--- src/rtl/exc_ctrl.sv ---
// Exception/interrupt sequencer between decode/execute and CP0.
// Accepts syscall/break/teq/irq/eret and drives a fixed two-cycle CP0 strobe + PC redirect sequence.
module exc_ctrl #(
    parameter logic [31:0] EXC_VECTOR = 32'h0040_0004,
    parameter logic [2:0]  MAX_DEPTH  = 3'd6
) (
    input  logic        clk,
    input  logic        rst,
    input  logic        inst_valid,
    input  logic [31:0] pc,
    input  logic        is_syscall,
    input  logic        is_break,
    input  logic        is_teq,
    input  logic        is_eret,
    input  logic        teq_eq,
    input  logic        irq,
    input  logic [31:0] status,
    input  logic [31:0] epc,
    output logic        stall,
    output logic        exception,
    output logic [4:0]  cause,
    output logic [31:0] exc_pc,
    output logic        eret,
    output logic        redirect,
    output logic [31:0] redirect_pc,
    output logic [2:0]  depth,
    output logic        irq_pending
);

    typedef enum logic [2:0] {
        S_IDLE = 3'd0,
        S_TAKE = 3'd1,
        S_VEC  = 3'd2,
        S_RET  = 3'd3,
        S_RVEC = 3'd4
    } state_t;

    state_t      r_state;
    state_t      w_next;
    logic        w_stall;
    logic        r_irq_s1, r_irq_s2, r_irq_d;
    logic        r_irq_pending;
    logic [2:0]  r_depth;
    logic        r_exception, r_eret, r_redirect;
    logic [4:0]  r_cause;
    logic [31:0] r_exc_pc, r_redirect_pc;
    logic        w_idle, w_depth_ok, w_sync_req;
    logic        w_eret_acc, w_sync_acc, w_irq_acc, w_exc_acc, w_irq_rise;
    logic [4:0]  w_cause;

    assign w_idle     = (r_state == S_IDLE);
    assign w_depth_ok = (r_depth < MAX_DEPTH);
    assign w_sync_req = (is_syscall & status[1]) | (is_break & status[2])
                      | (is_teq & teq_eq & status[3]);
    assign w_eret_acc = w_idle & inst_valid & is_eret & (r_depth != 3'd0);
    assign w_sync_acc = w_idle & inst_valid & ~is_eret & status[0] & w_depth_ok & w_sync_req;
    // An interrupt only rides on an instruction that is neither an accepted eret nor a taken trap.
    assign w_irq_acc  = w_idle & inst_valid & ~w_eret_acc & ~w_sync_acc & r_irq_pending
                      & status[0] & status[4] & w_depth_ok;
    assign w_exc_acc  = w_sync_acc | w_irq_acc;
    assign w_irq_rise = r_irq_s2 & ~r_irq_d;

    // Cause code of the accepted request; interrupts use code 0.
    always_comb begin
        w_cause = 5'd0;
        if (w_sync_acc & is_syscall) begin
            w_cause = 5'd8;
        end else if (w_sync_acc & is_break) begin
            w_cause = 5'd9;
        end else if (w_sync_acc & is_teq) begin
            w_cause = 5'd13;
        end else begin
            w_cause = 5'd0;
        end
    end

    // Interrupt synchronizer and edge-detect stage.
    always_ff @(posedge clk or posedge rst) begin
        if (rst) begin
            r_irq_s1 <= 1'b0;
            r_irq_s2 <= 1'b0;
            r_irq_d  <= 1'b0;
        end else begin
            r_irq_s1 <= irq;
            r_irq_s2 <= r_irq_s1;
            r_irq_d  <= r_irq_s2;
        end
    end

    // Sequencer state register.
    always_ff @(posedge clk or posedge rst) begin
        if (rst) begin
            r_state <= S_IDLE;
        end else begin
            r_state <= w_next;
        end
    end

    // Next-state decode and the combinational stall.
    always_comb begin
        w_next  = r_state;
        w_stall = 1'b0;
        case (r_state)
            S_IDLE: begin
                if (w_eret_acc) begin
                    w_next  = S_RET;
                    w_stall = 1'b1;
                end else if (w_exc_acc) begin
                    w_next  = S_TAKE;
                    w_stall = 1'b1;
                end else begin
                    w_next  = S_IDLE;
                end
            end
            S_TAKE: begin
                w_next  = S_VEC;
                w_stall = 1'b1;
            end
            S_VEC:  w_next = S_IDLE;
            S_RET: begin
                w_next  = S_RVEC;
                w_stall = 1'b1;
            end
            S_RVEC: w_next = S_IDLE;
            default: w_next = S_IDLE;
        endcase
    end

    // Registered strobes, captured cause/pc and redirect target.
    always_ff @(posedge clk or posedge rst) begin
        if (rst) begin
            r_exception   <= 1'b0;
            r_eret        <= 1'b0;
            r_redirect    <= 1'b0;
            r_cause       <= 5'd0;
            r_exc_pc      <= 32'd0;
            r_redirect_pc <= 32'd0;
        end else begin
            r_exception <= (w_next == S_TAKE);
            r_eret      <= (w_next == S_RET);
            r_redirect  <= (w_next == S_VEC) | (w_next == S_RVEC);
            if (w_exc_acc) begin
                r_cause  <= w_cause;
                r_exc_pc <= pc;
            end
            if (w_next == S_VEC) begin
                r_redirect_pc <= EXC_VECTOR;
            end else if (w_next == S_RVEC) begin
                r_redirect_pc <= epc;
            end
        end
    end

    // Nesting depth and pending-interrupt latch; a new rising edge beats a same-cycle take.
    always_ff @(posedge clk or posedge rst) begin
        if (rst) begin
            r_depth       <= 3'd0;
            r_irq_pending <= 1'b0;
        end else begin
            if ((r_state == S_TAKE) && (r_depth < MAX_DEPTH)) begin
                r_depth <= r_depth + 3'd1;
            end else if ((r_state == S_RET) && (r_depth != 3'd0)) begin
                r_depth <= r_depth - 3'd1;
            end
            if (w_irq_rise) begin
                r_irq_pending <= 1'b1;
            end else if (w_irq_acc) begin
                r_irq_pending <= 1'b0;
            end
        end
    end

    assign stall       = w_stall & ~rst;
    assign exception   = r_exception;
    assign eret        = r_eret;
    assign redirect    = r_redirect;
    assign cause       = r_cause;
    assign exc_pc      = r_exc_pc;
    assign redirect_pc = r_redirect_pc;
    assign depth       = r_depth;
    assign irq_pending = r_irq_pending;

endmodule

--- config.mk ---
export PLATFORM = asap7
export DESIGN_NAME = exc_ctrl
export DESIGN_NICKNAME = d
export VERILOG_FILES = /design/src/rtl/exc_ctrl.sv
export SDC_FILE = /design/constraint.sdc
export NUM_CORES = 1
export LEC_CHECK = 0
export BUFFER_PORTS_ARGS = -buffer_cell BUFx2_ASAP7_75t_R
export CELL_PAD_IN_SITES_DETAIL_PLACEMENT = 0
export CELL_PAD_IN_SITES_GLOBAL_PLACEMENT = 2
export CORE_UTILIZATION = 31
export CORNER = TC
export CTS_BUF_LIST = BUFx8_ASAP7_75t_R
export DETAILED_ROUTE_END_ITERATION = 6
export GPL_TIMING_DRIVEN = 0
export PLACE_DENSITY = 0.91
export SYNTH_ARGS = -nofsm -noshare
export SYNTH_HDL_FRONTEND = slang
export SYNTH_SLANG_ARGS = --single-unit
--- constraint.sdc ---
# times in ps, capacitances in fF
create_clock -name clk -period 340 [get_ports clk]
set_clock_uncertainty 15 [all_clocks]
set_input_delay 51 -clock clk [delete_from_list [all_inputs] [get_ports clk]]
set_output_delay 51 -clock clk [all_outputs]
set_load 0.5 [all_outputs]
After elaboration in Yosys (flattened, before gate mapping)

Index checks and enable logic that the tools add are counted.

Register bits: 82
Latch bits: 0
RAM bits: 0
ROM bits: 0
Input bits: 105
Output and inout bits: 77
Logic and storage cells: 75
Memories: 0

Add/subtract/negate cells: 2
Multiply operators: 0
Div/mod/pow operators: 0
Magnitude comparators: 1
Equal/unequal tests: 6
Shifts and indexed selects: 0
Mux-type cells: 15
Bitwise operators: 31
Reduce and logical (&&, ||, !) cells: 8

Operators with widths:

| operator                                                            | count |
|---|---|
| 32-bit two-way mux                                                  | 2 |
| 1-bit AND                                                           | 22 |
| 4-bit two-way mux                                                   | 3 |
| 3-bit by 2-bit == test with 1-bit output (second input constant)    | 3 |
| 3-bit case mux with 3 select lines                                  | 1 |
| 3-bit by 1-bit == test with 1-bit output (second input constant)    | 2 |
| 3-bit two-way mux                                                   | 2 |
| 2-bit nonzero test                                                  | 3 |
| 1-bit two-way mux                                                   | 5 |
| 1-bit NOT                                                           | 5 |
| 1-bit OR                                                            | 4 |
| 3-bit by 1-bit adder with 3-bit output (second input constant)      | 1 |
| 3-bit == test (second input constant)                               | 1 |
| 3-bit logical NOT                                                   | 1 |
| 3-bit < comparator (second input constant)                          | 1 |
| 3-bit nonzero test                                                  | 1 |
| 3-bit by 1-bit subtractor with 3-bit output (second input constant) | 1 |
| 1-bit logical AND                                                   | 2 |
| 2-bit two-way mux                                                   | 1 |
| 1-bit case mux with 2 select lines                                  | 1 |
| 2-bit OR reduction                                                  | 1 |

Depth between registers and ports, before layout

Depth in word-level cells: 19
Mapped depth: 7
Gate-level depth less buffers: 5

Worst setup path after synthesis

Ideal clock, no wire load.

Path type: register -> output
Start: register r_depth[1], in the netlist depth[1]
End: output stall
Data arrival time: 235.4 ps
Data required time: 274.0 ps
Slack: 38.6 ps
Stages on the path, launching flop included: 8
Path buffers: 3
Path through: DFFASRHQNx1 BUFx4f AND3x1 OA211x2 BUFx3 OAI21x1 BUFx6f AOI21x1

Longest elaborated chain between the ends: 14
Elaborated cells between the ends (all ways): 18
Classes of those cells: order compare: 1; mux: 3; bitwise: 13; reduce/logical: 1

Ends and longest elaborated chain:

| what                                                     | line   | text |
|---|---|---|
| start, declared                                          | 43     | `logic [2:0] r_depth;` |
| start signal, assigned                                   | 161    | `r_depth <= r_depth + 3'd1;` |
| start signal, assigned                                   | 163    | `r_depth <= r_depth - 3'd1;` |
| 3-bit < comparator or 3-bit nonzero test (tied branches) | 52, 55 |  |
| 1-bit AND (on tied branches)                             | 56, 55 |  |
| 1-bit AND or 1-bit NOT (tied branches)                   | 56, 58 |  |
| 1-bit NOT or 1-bit AND (tied branches)                   | 58     | `assign w_irq_acc = w_idle & inst_valid & ~w_eret_acc & ~w_sync_acc & r_irq_pending` |
| 1-bit AND (2 in series)                                  | 58     |  |
| 1-bit AND (3 in series)                                  | 59     | `& status[0] & status[4] & w_depth_ok;` |
| 1-bit OR                                                 | 60     | `assign w_exc_acc = w_sync_acc \| w_irq_acc;` |
| 1-bit two-way mux                                        | 108    | `end else if (w_exc_acc) begin` |
| 1-bit two-way mux (*)                                    | 105    | `if (w_eret_acc) begin` |
| 1-bit case mux with 2 select lines (*)                   | 103    | `case (r_state)` |
| 1-bit AND (*)                                            | 173    | `assign stall = w_stall & ~rst;` |
| end, declared                                            | 19     | `output logic stall,` |

Mark *: on every way between the ends. The rest lies on a longest branch, timed or not.

Worst setup path in the final report

Start: register r_state[0]
End: output stall

Longest elaborated chain between the ends: 17
Elaborated cells between the ends (all ways): 24
Classes of those cells: eq/ne: 2; mux: 3; bitwise: 17; reduce/logical: 2

Ends and longest elaborated chain:

| what                                   | line       | text |
|---|---|---|
| start, declared                        | 38         | `state_t r_state;` |
| start signal, assigned                 | 95         | `r_state <= w_next;` |
| 3-bit logical NOT                      | 51, 103    |  |
| 1-bit AND                              | 55, 56, 58 |  |
| 1-bit AND (4 in series)                | 56         | `assign w_sync_acc = w_idle & inst_valid & ~is_eret & status[0] & w_depth_ok & w_sync_req;` |
| 1-bit NOT                              | 58         |  |
| 1-bit AND (2 in series)                | 58         |  |
| 1-bit AND (3 in series)                | 59         |  |
| 1-bit OR                               | 60         |  |
| 1-bit two-way mux                      | 108        |  |
| 1-bit two-way mux                      | 105        |  |
| 1-bit case mux with 2 select lines (*) | 103        |  |
| 1-bit AND (*)                          | 173        |  |

Marks and branches as above.

==> impl_metrics.yaml <==
run_status:
  status: "finished, final reports clean"
grt:
  gr-total-overflow: 0
  grt_max_degree: 45
  grt_pass1_wl_um: 2083
  grtUsageTotal_pct: 7.140
  grt_pass1_vias: 4285
drt:
  wire_per_inst_um: 1.812
  first_iter_violations: 79
  drc: 0
  vias: 4283
  totalWireLength_um: 1312
  avgViaCountPerCell: 5.916
  wl_m4_um: 177
  drt-pass1-iter-count: 2
  m2_length_um: 496
  route.m3.wl_um: 574
  antenna_left: 0
clock_tree:
  clk_path_buf_depth: 2
  cts_tree: "built"
  cts_inserted_buffers: 9
  clkTransAtPathRegs_ps: 17
  clkLatencyLatePin_ps: 54
  htree_num_levels: 3
  clkSinkCount: 80
  clockRootBuffer: "BUFx8"
setup_path:
  arrival_ps: 262
  crit_type: "flop to primary output"
  startpoint_type: "flop"
  rr_startpoint: "depth[2]"
  crit_chain: "AND4x1 -> OA211x2 -> BUFx6f -> OAI21x1 -> AOI21x1 -> BUFx3"
  cp-end-kind: "primary output"
  path_max_fanout: 3
  r2r_end: "exc_pc[31]"
  crit_slowest_cell: "DFFASRHQNx1"
  worst-r2r-cell-count: 8
  critPathLaunch: "r_state[0]"
  required_ps: 274
  ff2ff_setup_slack_ps: 35
  crit_path_end: "stall"
  cpPeakStageDelay_ps: 68
placement:
  placedCellCount: 695
  place.gp.congestion: 0.5761
  io_buffers: 152
  place_ws_ps: -3.346
  dp_hpwl_um: 1018
sta:
  setup_viol: 0
  whs_ps: 4.915
  slew_headroom_pct: 61.70
  worst_pin_slew_ps: 122.6
  fmax_ghz: 3.048
  finalCritPeriodShare_pct: 96.50
  finalWorstSetupSlack_ps: 11.89
  drv_slew: 0
  rsz0062_at_grt: "false"
  hold_viol_final: 0
  fin_crit_ps: 328.1
die:
  fp.dieH_um: 15.15
  die_w_um: 15.15
  io_pins: 182
  die-area_um2: 229.5
  start_util_pct: 31.52
  rows: 48
  fp.coreArea_um2: 170.1
power_and_ir_drop:
  ir_worst_vdd_v: 0.003427
  cellPowerDensity_mw_per_mm2: 15440
  leakage_uw: 0.05617
synthesis:
  yosysSeqAreaShare_pct: 56.57
  netlist_area_um2: 53.61
  ys.warnings.count: 1
  async_flop_share_pct: 100.0
  synth_ff_type: "DFFASRHQNx1"
  synth_area_per_cell_um2: 0.1465
  yosysUniqueCellTypes: 27
  syn_inst: 366
  ys_ff_latch: 80
job:
  maxCapViolCount: 0
finish:
  fillers: 958
  multi_input_area_um2: 16.80
  diodes: 0
  drive_gt1_share_pct: 45.86
  nets: 728
  seq_area_um2: 30.33
  instances_no_fill: 724
  final_cell_mix: "BUFx2, INVx1, DFFASRHQNx1, TIEHIx1, AO21x1"
  syn2layout_area_growth_pct: 39.84
  layout_commonest_cell: "BUFx2"
worst_hold_path:
  hold_class: "primary input to flop"
cell families after synthesis:
| group | count (synthesis) | synth area share [%] |
|---|---|---|
| AOI/OAI and AO/OA | 120 | 23.33 |
| buffers and inverters | 117 | 12.08 |
| and+or+nand+nor | 47 | 7.860 |
| DFF | 80 | 56.57 |
| other | 2 | 0.1632 |
worst min path at each step:
stage              from  depth (start not counted)  slack [ps]       end
6_report        is_eret                          2           5      eret
4_1_cts             rst                          2           8   r_irq_d
2_1_floorplan       irq                          0          26  r_irq_s1
3_5_place_dp   r_irq_s1                          1          33  r_irq_s2
3_3_place_gp   r_irq_s1                          1          33  r_irq_s2
5_1_grt         is_eret                          2           2      eret
synthesized netlist by cell type, types with 2 or more instances:
library cell | count | area share, %
INVx1 | 85 | 6.9
DFFASRHQNx1 | 80 | 57
AO21x1 | 39 | 6.4
AND3x1 | 36 | 5.9
OA211x2 | 36 | 7.8
AO21x2 | 29 | 5.5
BUFx2 | 23 | 3.1
BUFx6f | 5 | 1.4
OA21x2 | 4 | 0.76
OR3x1 | 4 | 0.65
AOI21x1 | 3 | 0.65
OAI21x1 | 3 | 0.65
AND4x1 | 2 | 0.38
AO32x1 | 2 | 0.44
BUFx3 | 2 | 0.33
OAI22x1 | 2 | 0.54
report_power, final:
part           internal [µW]  switching, µW
combinational            278            241
sequential               398           33.9
clock                    106            101
total                    782            376
state kept, by name, indices dropped and copies added (netlist names):
| signal | flops |
|---|---|
| r_state | 3 |
| irq_pending | 1 |
| depth | 3 |
| r_irq_d | 1 |
| exc_pc | 32 |
| r_irq_s2 | 1 |
| eret | 1 |
| cause | 3 |
| exception | 1 |
| r_irq_s1 | 1 |
| redirect | 1 |
| redirect_pc | 32 |
cell type report:
class                   instances  share of cell area (%)
clock inverters                 6                  0.5640
flip-flops and latches         80                   40.45
tie cells                      82                   4.784
multi-input cells             167                   22.40
well taps                      96                   3.734
inverters                      86                   5.095
plain buffers                  26                   3.112
repair buffers                171                   17.52
clock buffers                  10                   2.334
routing by layer:
metal	vias up	GRT usage, %	share of wire, %
M1	1623	-	-
M2	2292	15.60	38
M3	299	12.95	44
M4	69	3.985	13
M5	0	2.855	4.8
M6	0	0	0
M7	-	0	0
per-stage QoR:
step           total power (µW)  area, µm²  setup TNS, ps  util [%]
2_1_floorplan             755.1      57.11              0         -
4_1_cts                    1165      74.81         -7.522     43.99
5_1_grt                    1209      74.97              0     44.08
3_5_place_dp              933.4      71.46         -3.346     42.02
6_report                   1158      74.97              0     44.08
3_3_place_gp              928.4      70.99         -938.7     41.74
critical path: cells and delay by family (launching register included):
| kind | cells | cell delay, ps |
|---|---|---|
| AOI/OAI and AO/OA | 3 | 64 |
| buffers and inverters | 2 | 37 |
| and+or+nand+nor | 1 | 38 |
| DFF | 1 | 68 |
what timing repair did:
action                                  CTS  global route
hold buffers                              2             0
setup buffers                            10             6
pin swaps                                 2             3
gates resized for setup                   7             3
hold endpoints to repair                  1             0
endpoints found under the setup margin    1             1
No activity file was read; power rests on OpenSTA's default activity.
